$ cat src/rtl/sdu_reg_dumper.sv
// sdu_reg_dumper: walks register-file SDU read port and streams values as LSB-first bytes.
// Define SDU_DUMP_CHECKSUM_EN to append a mod-256 checksum byte after the data bytes.
module sdu_reg_dumper #(
    parameter int NREG = 32
) (
    input  logic        clk,
    input  logic        rst,
    input  logic        start,
    input  logic        single,
    input  logic [4:0]  addr,
    output logic [4:0]  ra_sdu,
    input  logic [31:0] rd_sdu,
    output logic [7:0]  tx_data,
    output logic        tx_valid,
    input  logic        tx_ready,
    output logic        busy,
    output logic        done
);
    typedef enum logic [2:0] {
        S_IDLE,
        S_LOAD,
        S_SEND,
`ifdef SDU_DUMP_CHECKSUM_EN
        S_CSUM,
`endif
        S_FIN
    } state_t;

    state_t      r_state, w_state;
    logic [4:0]  r_cur, w_cur, r_last, w_last;
    logic [31:0] r_word, w_word;
    logic [1:0]  r_bidx, w_bidx, w_nidx;
    logic [7:0]  w_tx_data;
    logic        w_tx_valid, w_hs;
`ifdef SDU_DUMP_CHECKSUM_EN
    logic [7:0]  r_sum, w_sum, w_sum_add;
`endif

    assign ra_sdu = r_cur;
    assign busy   = r_state != S_IDLE;
    assign done   = r_state == S_FIN;
    assign w_hs   = tx_valid && tx_ready;
    assign w_nidx = r_bidx + 2'd1;
`ifdef SDU_DUMP_CHECKSUM_EN
    assign w_sum_add = r_sum + tx_data;
`endif

    always_comb begin
        w_state    = r_state;
        w_cur      = r_cur;
        w_last     = r_last;
        w_word     = r_word;
        w_bidx     = r_bidx;
        w_tx_data  = tx_data;
        w_tx_valid = tx_valid;
`ifdef SDU_DUMP_CHECKSUM_EN
        w_sum      = r_sum;
`endif
        case (r_state)
            S_IDLE: if (start) begin
                w_cur   = single ? addr : 5'd0;
                w_last  = single ? addr : 5'(NREG - 1);
`ifdef SDU_DUMP_CHECKSUM_EN
                w_sum   = '0;
`endif
                w_state = S_LOAD;
            end
            S_LOAD: begin
                w_word     = rd_sdu;
                w_bidx     = '0;
                w_tx_data  = rd_sdu[7:0];
                w_tx_valid = 1'b1;
                w_state    = S_SEND;
            end
            S_SEND: if (w_hs) begin
`ifdef SDU_DUMP_CHECKSUM_EN
                w_sum = w_sum_add;
`endif
                if (r_bidx != 2'd3) begin
                    w_bidx    = w_nidx;
                    w_tx_data = r_word[{w_nidx, 3'd0} +: 8];
                end else if (r_cur == r_last) begin
`ifdef SDU_DUMP_CHECKSUM_EN
                    w_tx_data  = w_sum_add;
                    w_state    = S_CSUM;
`else
                    w_tx_valid = 1'b0;
                    w_state    = S_FIN;
`endif
                end else begin
                    w_cur      = r_cur + 5'd1;
                    w_tx_valid = 1'b0;
                    w_state    = S_LOAD;
                end
            end
`ifdef SDU_DUMP_CHECKSUM_EN
            S_CSUM: if (w_hs) begin
                w_tx_valid = 1'b0;
                w_state    = S_FIN;
            end
`endif
            S_FIN:   w_state = S_IDLE;
            default: w_state = S_IDLE;
        endcase
    end

    always_ff @(posedge clk or posedge rst) begin
        if (rst) begin
            r_state  <= S_IDLE;
            r_cur    <= '0;
            r_last   <= '0;
            r_word   <= '0;
            r_bidx   <= '0;
            tx_data  <= '0;
            tx_valid <= 1'b0;
`ifdef SDU_DUMP_CHECKSUM_EN
            r_sum    <= '0;
`endif
        end else begin
            r_state  <= w_state;
            r_cur    <= w_cur;
            r_last   <= w_last;
            r_word   <= w_word;
            r_bidx   <= w_bidx;
            tx_data  <= w_tx_data;
            tx_valid <= w_tx_valid;
`ifdef SDU_DUMP_CHECKSUM_EN
            r_sum    <= w_sum;
`endif
        end
    end
endmodule

$ cat config.mk
export PLATFORM = asap7
export DESIGN_NAME = sdu_reg_dumper
export DESIGN_NICKNAME = d
export VERILOG_FILES = /design/src/rtl/sdu_reg_dumper.sv
export SDC_FILE = /design/constraint.sdc
export NUM_CORES = 1
export LEC_CHECK = 0
export ABC_AREA = 1
export BUFFER_PORTS_ARGS = -buffer_cell BUFx4_ASAP7_75t_R
export CORE_ASPECT_RATIO = 0.8
export CORE_UTILIZATION = 45
export CORNER = BC
export CTS_CLUSTER_SIZE = 16
export DETAILED_ROUTE_END_ITERATION = 16
export PLACE_DENSITY = 0.7
export SYNTH_ARGS = -nofsm -noshare
export SYNTH_HDL_FRONTEND = slang
export SYNTH_SLANG_ARGS = --single-unit
$ cat constraint.sdc
# times in ps, capacitances in fF
create_clock -name clk -period 210 [get_ports clk]
set_clock_uncertainty 15 [all_clocks]
set_input_delay 42 -clock clk [delete_from_list [all_inputs] [get_ports clk]]
set_output_delay 42 -clock clk [all_outputs]
set_load 1 [all_outputs]
$ cat asap7_excerpts/config.mk
# Some lines of asap7/config.mk
# The design's config.mk overrides what is set with ?=.
export DONT_USE_CELLS          = *x1p*_ASAP7* *xp*_ASAP7*
export DONT_USE_CELLS          += SDF* ICG*
export IO_PLACER_H             ?= M4
export IO_PLACER_V             ?= M5
export PLACE_DENSITY ?= 0.60
export MIN_ROUTING_LAYER       ?= M2
export MIN_CLK_ROUTING_LAYER   ?= M4
export MAX_ROUTING_LAYER       ?= M7
$ cat asap7_excerpts/tech.lef
# Some lines of asap7/lef/asap7_tech_1x_201209.lef
LAYER M1
  TYPE ROUTING ;
  DIRECTION VERTICAL ;
  PITCH 0.036 ;
  WIDTH 0.018 ;
END M1
LAYER M2
  TYPE ROUTING ;
  DIRECTION HORIZONTAL ;
  WIDTH 0.018 ;
  PITCH 0.045 0.036 ;
END M2
LAYER M3
  TYPE ROUTING ;
  DIRECTION VERTICAL ;
  PITCH 0.036 ;
  WIDTH 0.018 ;
END M3
LAYER M4
  TYPE ROUTING ;
  DIRECTION HORIZONTAL ;
  PITCH 0.048 ;
  WIDTH 0.024 ;
END M4
LAYER M5
  TYPE ROUTING ;
  DIRECTION VERTICAL ;
  PITCH 0.048 ;
  WIDTH 0.024 ;
END M5
LAYER M6
  TYPE ROUTING ;
  DIRECTION HORIZONTAL ;
  PITCH 0.064 ;
  WIDTH 0.032 ;
END M6
LAYER M7
  TYPE ROUTING ;
  DIRECTION VERTICAL ;
  PITCH 0.064 ;
  WIDTH 0.032 ;
  TYPE ROUTING ;
  DIRECTION VERTICAL ;
END M7
# Some lines of asap7/lef/asap7sc7p5t_28_R_1x_220121a.lef
SITE asap7sc7p5t
  CLASS CORE ;
  SIZE 0.054 BY 0.270 ;
END asap7sc7p5t
$ cat asap7_excerpts/setRC.tcl
# Some lines of asap7/setRC.tcl
# kohm/um and fF/um, for estimates until the routed wires are extracted.
set_layer_rc -layer M2 -resistance 4.62311E-02 -capacitance 1.84542E-01
set_layer_rc -layer M3 -resistance 3.63251E-02 -capacitance 1.53955E-01
set_layer_rc -layer M4 -resistance 2.03083E-02 -capacitance 1.89434E-01
set_layer_rc -layer M5 -resistance 1.93005E-02 -capacitance 1.71593E-01
set_layer_rc -layer M6 -resistance 1.18619E-02 -capacitance 1.76146E-01
set_layer_rc -layer M7 -resistance 1.25311E-02 -capacitance 1.47030E-01
set_wire_rc -signal -resistance 3.23151E-02 -capacitance 1.73323E-01
set_wire_rc -clock -resistance 5.13971E-02 -capacitance 1.44549E-01
$ cat asap7_excerpts/cells.lib
/* An excerpt, not the whole library; the values are those that the flow read. Cells: for some kinds
   of gate, the type with the most total area after synthesis (run 1). Some cells of the worst setup
   path after synthesis (run 1) are included. Delay tables are given for some arcs of that path. The
   other tables are samples, cut to their first index points. Units and nominal conditions, the same
   in each file, are given once. Everything else is left out. */
/* asap7/lib/NLDM/asap7sc7p5t_AO_RVT_FF_nldm_211120.lib.gz */
library (asap7sc7p5t_AO_RVT_FF_nldm_211120) {
  delay_model : table_lookup;
  capacitive_load_unit (1,ff);
  leakage_power_unit : "1pW";
  time_unit : "1ps";
  voltage_unit : "1V";
  nom_temperature : 0;
  nom_voltage : 0.77;
  operating_conditions (PVT_0P77V_0C) {
    process : 1;
    temperature : 0;
    voltage : 0.77;
  }
  lu_table_template (delay_template_7x7_x1) {
    variable_1 : input_net_transition;
    variable_2 : total_output_net_capacitance;
  }
  power_lut_template (power_template_7x7_x1) {
    variable_1 : input_transition_time;
    variable_2 : total_output_net_capacitance;
  }
  cell (AO21x1_ASAP7_75t_R) {
    area : 0.08748;
    leakage_power () {
      value : 82.0151;
    }
    pin (Y) {
      direction : output;
      function : "(A1 * A2) + (B)";
      internal_power () {
        related_pin : "B";
        when : "(!A1 * !A2)";
        rise_power (power_template_7x7_x1) {
          index_1 ("5, 10, 20");
          index_2 ("0.72, 1.44");
          values ( \
            "0.124563, 0.130423", \
            "0.118582, 0.123404", \
            "0.11508, 0.119451" \
          );
        }
      }
    }
    pin (A1) {
      direction : input;
      capacitance : 0.620008;
    }
    pin (A2) {
      direction : input;
      capacitance : 0.634173;
    }
    pin (B) {
      direction : input;
      capacitance : 0.634463;
    }
  }
  cell (AO21x2_ASAP7_75t_R) {
    area : 0.10206;
    pin (Y) {
      direction : output;
      function : "(A1 * A2) + (B)";
      timing () {
        related_pin : "A1";
        timing_sense : positive_unate;
        timing_type : combinational;
        cell_rise (delay_template_7x7_x1) {
          index_1 ("5, 10, 20, 40, 80, 160, 320");
          index_2 ("1.44, 2.88, 5.76, 11.52, 23.04, 46.08, 92.16");
          values ( \
            "14.9808, 17.5119, 21.8727, 29.8052, 45.1479, 75.5771, 136.328", \
            "15.9073, 18.4379, 22.793, 30.7305, 46.0625, 76.4934, 137.245", \
            "17.6515, 20.1772, 24.5338, 32.458, 47.7854, 78.2067, 138.956", \
            "20.2086, 22.7785, 27.224, 35.2069, 50.5635, 81.0059, 141.766", \
            "23.8018, 26.4612, 30.9551, 39.0267, 54.4841, 84.9981, 145.758", \
            "28.2455, 31.0709, 35.7099, 43.8308, 59.278, 89.8334, 150.659", \
            "32.6855, 35.8498, 40.8826, 49.2906, 64.9376, 95.4931, 156.287" \
          );
        }
      }
    }
    pin (A1) {
      direction : input;
      capacitance : 0.619635;
    }
    pin (A2) {
      direction : input;
      capacitance : 0.635558;
    }
    pin (B) {
      direction : input;
      capacitance : 0.635811;
    }
  }
}
/* asap7/lib/NLDM/asap7sc7p5t_INVBUF_RVT_FF_nldm_220122.lib.gz */
library (asap7sc7p5t_INVBUF_RVT_FF_nldm_211120) {
  lu_table_template (delay_template_7x7_x1) {
    variable_1 : input_net_transition;
    variable_2 : total_output_net_capacitance;
  }
  cell (INVx1_ASAP7_75t_R) {
    area : 0.04374;
    pin (Y) {
      direction : output;
      function : "!A";
      timing () {
        related_pin : "A";
        timing_sense : negative_unate;
        timing_type : combinational;
        cell_fall (delay_template_7x7_x1) {
          index_1 ("5, 10, 20, 40, 80, 160, 320");
          index_2 ("0.72, 1.44, 2.88, 5.76, 11.52, 23.04, 46.08");
          values ( \
            "4.69356, 6.37879, 9.72935, 16.3992, 29.7051, 56.2699, 109.458", \
            "5.91043, 7.93671, 11.3697, 17.9746, 31.2557, 57.8164, 110.967", \
            "7.4414, 10.1602, 14.3589, 21.2492, 34.4354, 61.0358, 114.182", \
            "9.35102, 13.0167, 18.6943, 27.2499, 40.9069, 67.4718, 120.526", \
            "11.6061, 16.525, 24.021, 35.6269, 53.035, 80.1167, 133.667", \
            "14.0438, 20.6049, 30.6629, 45.8437, 69.4384, 104.651, 159.314", \
            "15.9662, 24.7547, 38.2493, 58.9832, 90.5531, 137.12, 207.424" \
          );
        }
      }
    }
    pin (A) {
      direction : input;
      capacitance : 0.683716;
    }
  }
}
/* asap7/lib/NLDM/asap7sc7p5t_OA_RVT_FF_nldm_211120.lib.gz */
library (asap7sc7p5t_OA_RVT_FF_nldm_211120) {
  lu_table_template (delay_template_7x7_x1) {
    variable_1 : input_net_transition;
    variable_2 : total_output_net_capacitance;
  }
  cell (OAI21x1_ASAP7_75t_R) {
    area : 0.11664;
    pin (Y) {
      direction : output;
      function : "(!A1 * !A2) + (!B)";
      timing () {
        related_pin : "A2";
        timing_sense : negative_unate;
        timing_type : combinational;
        cell_rise (delay_template_7x7_x1) {
          index_1 ("5, 10, 20, 40, 80, 160, 320");
          index_2 ("0.72, 1.44, 2.88, 5.76, 11.52, 23.04, 46.08");
          values ( \
            "7.62249, 9.5004, 13.1941, 20.5259, 35.1274, 64.3086, 122.646", \
            "8.79694, 10.7015, 14.4116, 21.754, 36.3768, 65.5727, 123.861", \
            "10.6223, 12.7978, 16.8088, 24.1873, 38.8103, 68.0325, 126.366", \
            "13.2696, 15.9262, 20.5735, 28.794, 43.4584, 72.717, 131.206", \
            "17.2274, 20.5181, 26.2519, 36.0986, 52.9224, 82.4706, 140.835", \
            "23.354, 27.4966, 34.5892, 46.7621, 66.4664, 100.974, 160.968", \
            "32.9131, 38.2257, 47.4283, 62.7154, 87.3468, 128.026, 197.173" \
          );
        }
      }
    }
    pin (A1) {
      direction : input;
      capacitance : 1.23921;
    }
    pin (A2) {
      direction : input;
      capacitance : 1.07892;
    }
    pin (B) {
      direction : input;
      capacitance : 1.37889;
    }
  }
}
/* asap7/lib/NLDM/asap7sc7p5t_SIMPLE_RVT_FF_nldm_211120.lib.gz */
library (asap7sc7p5t_SIMPLE_RVT_FF_nldm_250407) {
  cell (NOR2x1_ASAP7_75t_R) {
    area : 0.08748;
    cell_leakage_power : 45.8729;
    leakage_power () {
      value : 45.8729;
    }
    pin (Y) {
      direction : output;
      function : "(!A * !B)";
    }
    pin (A) {
      direction : input;
      capacitance : 1.08944;
    }
    pin (B) {
      direction : input;
      capacitance : 1.10419;
    }
  }
}
/* asap7/lib/NLDM/asap7sc7p5t_SEQ_RVT_FF_nldm_220123.lib */
library (asap7sc7p5t_SEQ_RVT_FF_nldm_220123) {
  power_lut_template (passive_power_template_7x1) {
    variable_1 : input_transition_time;
  }
  cell (DFFASRHQNx1_ASAP7_75t_R) {
    area : 0.37908;
    leakage_power () {
      value : 190.671;
    }
    pin (QN) {
      direction : output;
      function : "IQN";
    }
    pin (CLK) {
      direction : input;
      capacitance : 0.503152;
      internal_power () {
        when : "(!D * !RESETN * !SETN * !QN)";
        rise_power (passive_power_template_7x1) {
          index_1 ("5, 10, 20");
          values ( \
            "0.3345, 0.32966, 0.324972" \
          );
        }
      }
    }
    pin (D) {
      direction : input;
      capacitance : 0.623429;
    }
    pin (RESETN) {
      direction : input;
      capacitance : 0.802909;
    }
    pin (SETN) {
      direction : input;
      capacitance : 1.16446;
    }
    ff (IQN,IQNN) {
      clear : "!SETN";
      clocked_on : "CLK";
      next_state : "!D";
      preset : "!RESETN";
    }
  }
}
# Cells and area after synthesis (run 1), for the excerpt's cell types
[synth_cell_usage]
columns = ["cell_type", "count", "total_area_um2"]
rows = [
  ["DFFASRHQNx1", 55, 20.849],
  ["AO21x1", 48, 4.199],
  ["NOR2x1", 47, 4.112],
  ["OAI21x1", 18, 2.100],
  ["INVx1", 37, 1.618],
  ["AO21x2", 1, 0.102],
  ["other types (22)", 116, 12.276],
  ["total", 322, 45.256],
]

# Cell delays on the worst setup path before layout (run 1)
# OpenSTA, ideal clock, no wires.
[synth_launch]
path_type = "register -> register"
launch_clock_arrival_ps = 0.0
[synth_arcs]
columns = ["cell_type", "pins", "edges", "input_slew_ps", "output_load_fF", "cell_delay_ps", "out_arrival_ps"]
rows = [
  ["DFFASRHQNx1", "CLK -> QN", "rise -> rise", 0.0, 7.16, 58.4, 58.4],
  ["INVx1", "A -> Y", "rise -> fall", 51.7, 1.10, 12.2, 70.6],
  ["NOR2x1", "B -> Y", "fall -> rise", 15.7, 6.52, 24.5, 95.1],
  ["NAND2x2", "A -> Y", "rise -> fall", 44.2, 2.33, 10.5, 105.6],
  ["OAI21x1", "A2 -> Y", "fall -> rise", 13.0, 4.56, 19.4, 125.0],
  ["BUFx6f", "A -> Y", "rise -> rise", 33.2, 10.93, 22.0, 147.0],
  ["OA21x2", "B -> Y", "rise -> rise", 14.9, 0.62, 16.6, 163.6],
  ["AO21x2", "A1 -> Y", "rise -> rise", 6.8, 0.62, 13.9, 177.5],
]
[synth_path_end]
arrival_time_ps = 177.5
required_ps = 180.4
path_slack_ps = 2.9

==> results.json, run 1 <==
{
  "status": "finished, final reports clean",
  "total_power_mw": 2.44,
  "seqCellArea_um2": 20.8,
  "clock_sinks": 55,
  "start_kind": "flip-flop",
  "dieArea_um2": 145,
  "syn_to_final_growth_pct": 30.3,
  "leakage_nw": 28.6,
  "grt_max_degree": 66,
  "synth_cell_types": 28,
  "endpoint_kind": "primary output",
  "fp-row-count": 32,
  "p_per_area_nw_per_um2": 41400,
  "antenna_left": 0,
  "slowest_stage": "DFFASRHQNx1",
  "synth_most_common_cell": "DFFASRHQNx1",
  "fmax_mhz": 4920,
  "ir_worst_vdd_mv": 22.1,
  "wl_m3_um": 407,
  "multi_input_area_um2": 21.3,
  "postCtsResizedCells": 0,
  "syn_area_um2": 45.3,
  "cts_tree": "done",
  "cp.arrival_ps": 146,
  "wirelength_um": 902,
  "async_reset_ff_share_pct": 100,
  "hpwlAfterDp_um": 686,
  "initial_core_util_pct": 46.9,
  "postSynthAreaPerCell_um2": 0.141,
  "highest_layer": "M5",
  "place.gp.congestion": 0.571,
  "yosysSeqAreaShare_pct": 46.1,
  "synth_area_leaders": "DFFASRHQNx1 (46%), AO21x1 (9.3%), NOR2x1 (9.1%)",
  "cp_data_required_time_ps": 153,
  "endpoint": "busy",
  "worst_slew_pin_slew_ps": 129,
  "reg2reg_depth": 6,
  "io_buffers": 57,
  "wl_m2_um": 382,
  "drtPass1Iterations": 4,
  "fin_nets": 517,
  "crit_family": "flip-flops",
  "die_y_um": 11.0,
  "hold_viol_final": 0,
  "wl_per_cell_um": 1.67,
  "hold_class": "in2reg",
  "cts_max_level": 2,
  "cp_num_buf_inv": 2,
  "path_depth": 3,
  "grt_pass1_vias": 3183,
  "setup_viol": 0,
  "cap_violations": 0,
  "synthTopCellsByCount": "DFFASRHQNx1 (55), AO21x1 (48), NOR2x1 (47), NAND2x1 (39), INVx1 (37)",
  "cts_made_buffers": 5,
  "insertion_delay_ps": 45,
  "post_dp_cell_area_um2": 55.6,
  "crit_fanout": 4,
  "n_antenna_cell": 0,
  "min_from": "rd_sdu[0]",
  "nFillCells": 539,
  "finalCritPeriodShare_pct": 96.9,
  "rr_startpoint": "r_state[1]$_DFFE_PP0P_",
  "grt_use_total_pct": 7.85,
  "die_width_um": 13.2,
  "overflow": 0,
  "relSlewSlack_pct": 59.6,
  "ys_warn_count": 1,
  "final_cell_area_um2": 59.0,
  "wl_m4_um": 73,
  "core_um2": 96.6,
  "drt_iter0_drc": 52,
  "rsz0062_at_grt": "false",
  "synthCells": 322,
  "via_per_inst": 6.13,
  "ys_ff_latch": 55,
  "yosysTopAreaCellShare_pct": 46.1,
  "ios": 58,
  "hold_slack_ps": 1.72,
  "slowest_delay_ps": 46,
  "clock-root-buffer": "BUFx4",
  "synth-main-ff-cell": "DFFASRHQNx1",
  "setup.worst_path.start": "r_state[0]$_DFFE_PP0P_",
  "drive_above_1_share_pct": 31.1,
  "rrSetupSlack_ps": 9,
  "crit_chain": "BUFx3, NAND2x2, BUFx4",
  "r2r-end": "r_word[3]$_DFFE_PP0P_",
  "clk_pin_slew_ps": 23,
  "maxSlewViolCount": 0,
  "drc": 0,
  "synth_top_area_cell": "DFFASRHQNx1",
  "cts_buffer_depth": 2,
  "min_period_ps": 203,
  "num_vias": 3311,
  "grt_pass1_wl_mm": 1.48,
  "critPathKind": "reg2out",
  "setup_tns_ps": 0
}
==> cell usage in the layout (no fill, tap or decap), types with 3 or more instances in the layout <==
master / instances
INVx2: 4
BUFx2: 31
AOI21x1: 5
AND3x1: 4
BUFx6f: 3
AO21x1: 48
NOR2x1: 46
DFFASRHQNx1: 55
TIEHIx1: 55
BUFx4: 62
XOR2x2: 3
NAND2x1: 39
NOR2x2: 3
NAND2x2: 3
OAI21x1: 18
OA21x2: 15
BUFx3: 15
AOI22x1: 12
INVx1: 37
==> registers in the layout (all words and copies together), names as in the netlist <==
name and flops:
tx_data 8, r_last 5, r_bidx 2, ra_sdu 5, tx_valid 1, r_state 2
r_word 32
==> power by group <==
group	internal (mW)	switching [mW]	leakage (nW)
sequential	0.642	0.154	6.23
combinational	0.677	0.752	21.8
clock	0.0892	0.128	0.658
==> metrics by stage <==
step | utilization (%) | setup WS [ps] | std cells
3_5_place_dp | 57.6 | 14.6 | 498
4_1_cts | 61.0 | 0.758 | 539
3_3_place_gp | 57.6 | 16.5 | 498
5_1_grt | 61.1 | 1.44 | 540
2_1_floorplan | - | 2.93 | 376
6_report | 61.1 | 6.61 | 540
==> area by class of cell <==
class | count | area share [%]
Sequential cell | 55 | 35.3
Clock buffer | 7 | 1.29
Multi-Input combinational cell | 210 | 36.0
Inverter | 43 | 3.39
Tap cell | 64 | 3.16
Tie cell | 55 | 4.08
Timing Repair Buffer | 105 | 16.5
Clock inverter | 1 | 0.173
==> per-layer routing <==
metal | up-vias | GRT usage [%]
M1 | 1289 | -
M6 | 0 | 0
M4 | 40 | 2.00
M3 | 178 | 14.7
M7 | - | 0
M5 | 0 | 2.69
M2 | 1804 | 19.3
==> cells by family after synthesis <==
group | Yosys count | share of synthesized area (%)
AO/OA/AOI/OAI | 103 | 24.0
other | 1 | 0.0966
XOR/XNOR | 5 | 1.77
AND/OR/NAND/NOR | 102 | 21.0
flip-flops | 55 | 46.1
buffers and inverters | 56 | 6.99
==> how the worst min path moves through the flow <==
stage / to / slack, ps / depth (start not counted)
floorplan: r_word[22]$_DFFE_PP0P_ / 30 / 1
global placement: tx_valid$_DFFE_PP0P_ / 33 / 2
detailed placement: tx_valid$_DFFE_PP0P_ / 34 / 2
CTS: r_word[0]$_DFFE_PP0P_ / 0.3 / 2
global route: r_word[0]$_DFFE_PP0P_ / 0.3 / 2
finish: r_word[0]$_DFFE_PP0P_ / 2 / 2
==> what timing repair did <==
action / in CTS / in global routing
hold endpoints to repair: 30 / 0
hold buffers: 30 / 0
setup buffers: 3 / 1
endpoints found under the setup margin: 3 / 1
(Power assumes the default switching activity.)
==> run 2, diff against run 1 <==
Settings changed: MAX_ROUTING_LAYER set to M5.
==> run 2 against run 1 <==
  * Critical path type unchanged
  * Critical path depth is the same
  * Clock power fell by 13%
  * Highest routed layer unchanged
  * Sequential share of layout area decreased by 0.22 points
  * Routed wire length up 2.3%
  * Combinational power about the same
  * Largest cell class unchanged
==> results.json, run 2 (synthesized netlist as in run 1, its figures left out) <==
{
  "status": "finished, final reports clean",
  "ir_worst_vdd_mv": 21.5,
  "insertion_delay_ps": 44,
  "worst_slew_pin_slew_ps": 126,
  "start_kind": "flip-flop",
  "via_per_inst": 6.09,
  "clock_sinks": 55,
  "drc": 0,
  "fin_cells": 545,
  "core_um2": 96.6,
  "syn_to_final_growth_pct": 31.2,
  "rr_startpoint": "r_state[1]$_DFFE_PP0P_",
  "rsz0062_at_grt": "false",
  "cts_buffer_depth": 2,
  "dieArea_um2": 145,
  "finalWorstSetupSlack_ps": 7.91,
  "die_width_um": 13.2,
  "post_dp_cell_area_um2": 55.8,
  "cts_max_level": 2,
  "dp_cells": 500,
  "drtPass1Iterations": 3,
  "cp_data_required_time_ps": 153,
  "fp-row-count": 32,
  "cts_tree": "done",
  "min_period_ps": 202,
  "io_buffers": 57,
  "final_cell_area_um2": 59.4,
  "fmax_mhz": 4950,
  "setup.worst_path.start": "r_state[0]$_DFFE_PP0P_",
  "reg_top3": "r_word: 32 flops, tx_data: 8 flops",
  "clock-root-buffer": "BUFx4",
  "critPathKind": "reg2out",
  "place.gp.congestion": 0.612,
  "cap_violations": 0,
  "clk_pin_slew_ps": 22,
  "rrSetupSlack_ps": 8,
  "grt_max_degree": 66,
  "num_vias": 3317,
  "p_per_area_nw_per_um2": 40900,
  "endpoint_kind": "primary output",
  "postCtsResizedCells": 0,
  "overflow": 0,
  "antenna_left": 0,
  "preCtsSetupSlack_ps": 14.9,
  "setup_tns_ps": 0,
  "cp.arrival_ps": 145,
  "crit_fanout": 4,
  "initial_core_util_pct": 46.9,
  "cts_made_buffers": 5,
  "die_y_um": 11.0,
  "drt_iter0_drc": 73,
  "reg2reg_depth": 6,
  "hold_viol_final": 0,
  "fin_nets": 523,
  "wl_per_cell_um": 1.69,
  "total_power_mw": 2.43,
  "ios": 58,
  "drive_above_1_share_pct": 31.8,
  "layout.cells.most_common": "BUFx4",
  "mostFrequentLayoutCells": "BUFx4 (62), DFFASRHQNx1 (55), TIEHIx1 (55), AO21x1 (48), NOR2x1 (46)",
  "r2r-end": "r_word[6]$_DFFE_PP0P_",
  "leakage_nw": 29.0,
  "grt_use_total_pct": 10.6,
  "grt_pass1_wl_mm": 1.54,
  "setup_viol": 0,
  "finalCritPeriodShare_pct": 96.2,
  "relSlewSlack_pct": 60.7,
  "wirelength_um": 923,
  "hold_slack_ps": 4.00,
  "endpoint": "busy",
  "hpwlAfterDp_um": 711,
  "hold_class": "in2async",
  "maxSlewViolCount": 0,
  "regMostFlops": "r_word",
  "final_util_pct": 61.5,
  "largest_reg_flops": 32,
  "n_antenna_cell": 0,
  "grt_pass1_vias": 3134
}
run 2: how the worst min path moves through the flow:
stage                         startpoint                endpoint  slack (ps)  depth (start not counted)
floorplan                     rd_sdu[22]  r_word[22]$_DFFE_PP0P_          30                          1
global placement    tx_valid$_DFFE_PP0P_    tx_valid$_DFFE_PP0P_          33                          2
detailed placement  tx_valid$_DFFE_PP0P_    tx_valid$_DFFE_PP0P_          34                          2
CTS                            rd_sdu[0]   r_word[0]$_DFFE_PP0P_         0.5                          2
global route                         rst   r_last[4]$_DFFE_PP0P_           4                          2
finish                               rst   r_last[4]$_DFFE_PP0P_           4                          2
run 2: power breakdown:
group | leakage [nW] | internal (mW) | switching (mW)
registers | 6.23 | 0.642 | 0.152
clock network | 0.495 | 0.0636 | 0.125
logic | 22.3 | 0.688 | 0.756
total | 29.0 | 1.39 | 1.03
run 2: layout make-up:
type                    instances  area (µm²)
repair buffers                111        10.3
clock buffers                   5       0.510
flip-flops and latches         55        20.8
fillers                       506        37.2
inverters                      43        2.00
well taps                      64        1.87
tie cells                      55        2.41
clock inverters                 2       0.160
multi-input cells             210        21.3
run 2: what timing repair did:
action | 4_1_cts | 5_1_grt
hold endpoints to repair | 32 | 1
pin swaps | 0 | 0
hold buffers | 31 | 1
setup endpoints to repair | 3 | 1
setup buffers | 3 | 3
run 2: metal layers:
metal	part of all wire [%]	wire, µm	vias up	track usage, %
M1	-	-	1300	-
M2	41	378	1768	20.4
M3	46	425	207	14.9
M4	9.3	86	42	2.38
M5	3.5	32	0	2.29
M6	0	0	0	-
M7	0	0	-	-
run 2: critical path: stages, from the launching register on:
cell         delay (ps)
DFFASRHQNx1          45
BUFx3                22
NAND2x2              13
BUFx4                20
==> run 3, diff against run 2 <==
Settings changed: CORE_UTILIZATION 45 to 50, PLACE_DENSITY 0.7 to 0.76.
==> run 3 against run 2 <==
  * The flow now finishes with violations (negative setup slack)
  * Die area down 8.4%
  * Total power down 1.2%
  * Count of clock-buffer cells in the layout up 1
  * Register-to-register slack worse by 17 ps
  * Non-clock buffer count down 2
  * Combinational power about the same
  * Critical path type is now reg2reg
  * Critical endpoint is now r_word[9]$_DFFE_PP0P_
==> results.json, run 3 (synthesized netlist as in run 1, its figures left out) <==
{
  "min_period_ps": 219,
  "antenna_left": 0,
  "insertion_delay_ps": 44,
  "ios": 58,
  "reg_top3": "r_word: 32 flops, tx_data: 8 flops",
  "path_depth": 6,
  "io_buffers": 57,
  "fp-row-count": 31,
  "grt_max_degree": 66,
  "mostFrequentLayoutCells": "BUFx4 (57), DFFASRHQNx1 (55), TIEHIx1 (55), AO21x1 (48), NOR2x1 (45)",
  "layout.cells.most_common": "BUFx4",
  "drive_above_1_share_pct": 31.7,
  "finalWorstSetupSlack_ps": -9.08,
  "core_um2": 88.6,
  "cts_made_buffers": 5,
  "die_width_um": 12.6,
  "cts_tree": "done",
  "multi_input_area_um2": 21.3,
  "initial_core_util_pct": 51.1,
  "final_util_pct": 66.5,
  "overflow": 0,
  "p_int_mw": 1.37,
  "setup_viol": 14,
  "wirelength_um": 892,
  "total_power_mw": 2.40,
  "drt_iter0_drc": 98,
  "grt_pass1_vias": 3184,
  "endpoint_kind": "flip-flop",
  "regMostFlops": "r_word",
  "cp.arrival_ps": 234,
  "slowest_delay_ps": 48,
  "worst_slew_pin_slew_ps": 162,
  "drc": 0,
  "clock_sinks": 55,
  "hold_class": "in2async",
  "n_antenna_cell": 0,
  "cp_num_buf_inv": 3,
  "cts_buffer_depth": 2,
  "crit_fanout": 65,
  "status": "finished with violations",
  "ir_worst_vdd_mv": 19.7,
  "pwr-share-seq_pct": 33.2,
  "seqCellArea_um2": 20.8,
  "nFillCells": 491,
  "grt_use_total_pct": 11.2,
  "syn_to_final_growth_pct": 30.2,
  "clock_power_share_pct": 6.7,
  "leakage_nw": 28.5,
  "swShare_pct": 43.0,
  "maxSlewViolCount": 0,
  "cts_max_level": 2,
  "pwr-share-comb_pct": 60.1,
  "p_per_area_nw_per_um2": 40700,
  "dieArea_um2": 133,
  "slowest_stage": "DFFASRHQNx1",
  "wl_per_cell_um": 1.65,
  "start_kind": "flip-flop",
  "cp_data_required_time_ps": 225,
  "fin_nets": 521,
  "finalCritPeriodShare_pct": 104,
  "place.gp.congestion": 0.609,
  "clk_pin_slew_ps": 36,
  "fmax_mhz": 4560,
  "largest_reg_flops": 32,
  "drtPass1Iterations": 3,
  "hpwlAfterDp_um": 676,
  "clock-root-buffer": "BUFx2",
  "relSlewSlack_pct": 49.3,
  "cap_violations": 0,
  "switchingPower_mw": 1.03,
  "violations": "negative setup slack",
  "critPathKind": "reg2reg",
  "reg2reg_depth": 6,
  "grt_pass1_wl_mm": 1.51,
  "rsz0062_at_grt": "false",
  "via_per_inst": 6.14,
  "crit_family": "buffers and inverters",
  "crit_chain": "BUFx3, INVx3, NOR2x2, BUFx6f, NOR2x1, AO21x1",
  "die_y_um": 10.5,
  "num_vias": 3321,
  "hold_viol_final": 0
}
[run 3: cell count changes in the layout (fill, tap and decap cells not counted), sizes merged]
cell / before / now
INV: 45 / 44
BUF: 116 / 115
[run 3: what timing repair did]
action / CTS / global route
resized for setup: 0 / 1
hold buffers: 30 / 2
pin swaps: 0 / 0
setup endpoints to repair: 4 / 13
endpoints found under the hold margin: 31 / 4
setup buffers: 4 / 0
[run 3: cell type report]
type	instances	area share, %
sequential	55	35.4
clock inverter	1	0.124
tie	55	4.08
multi-input combinational	210	36.2
inverter	43	3.39
timing repair buffer	109	17.0
tap	62	3.07
clock buffer	6	0.743
[run 3: per-layer routing]
| metal | share of wire (%) | vias up | wire length, µm | GRT usage (%) |
|---|---|---|---|---|
| M1 | - | 1296 | - | - |
| M2 | 42 | 1809 | 378 | 22.0 |
| M3 | 46 | 178 | 411 | 15.9 |
| M4 | 7.5 | 38 | 67 | 1.96 |
| M5 | 3.9 | 0 | 35 | 2.55 |
| M6 | 0 | 0 | 0 | - |
| M7 | 0 | - | 0 | - |
[run 3: worst reg2reg max path: stages, from the launching register on]
cell and delay (ps):
DFFASRHQNx1 48, BUFx3 19, INVx3 9, NOR2x2 9
BUFx6f 23, NOR2x1 67, AO21x1 15
[run 3: stage by stage]
| stage | setup TNS, ps | worst slack, ps | hold WS (ps) | instance area [µm²] | instances |
|---|---|---|---|---|---|
| 4_1_cts | 0 | 5.86 | 0.00891 | 58.7 | 539 |
| 3_3_place_gp | 0 | 18.9 | 33.2 | 55.7 | 498 |
| 6_report | -89.1 | -9.08 | 0.977 | 58.9 | 541 |
| 5_1_grt | 0 | 0.111 | 0.424 | 58.9 | 541 |
| 3_5_place_dp | 0 | 17.0 | 34.2 | 55.7 | 498 |
| 2_1_floorplan | 0 | 2.93 | 29.9 | 47.6 | 376 |
[run 3: worst paths after layout]
path	slack (ps)	endpoint	from
max reg2reg	-9	r_word[9]$_DFFE_PP0P_	r_state[1]$_DFFE_PP0P_
min reg2reg	35	tx_valid$_DFFE_PP0P_	tx_valid$_DFFE_PP0P_
max in group asynchronous	139	r_word[19]$_DFFE_PP0P_	rst
max	-9	r_word[9]$_DFFE_PP0P_	r_state[1]$_DFFE_PP0P_
min in group clk	9	r_word[17]$_DFFE_PP0P_	rd_sdu[17]
min	1	r_last[2]$_DFFE_PP0P_	rst
[run 3: power groups by stage]
stage | sequential [mW] | clock (mW) | combinational, mW
floorplan | 0.802 | 0 | 1.14
global placement | 0.815 | 0 | 1.38
detailed placement | 0.820 | 0 | 1.39
CTS | 0.795 | 0.164 | 1.44
global route | 0.808 | 0.173 | 1.51
finish | 0.795 | 0.162 | 1.44
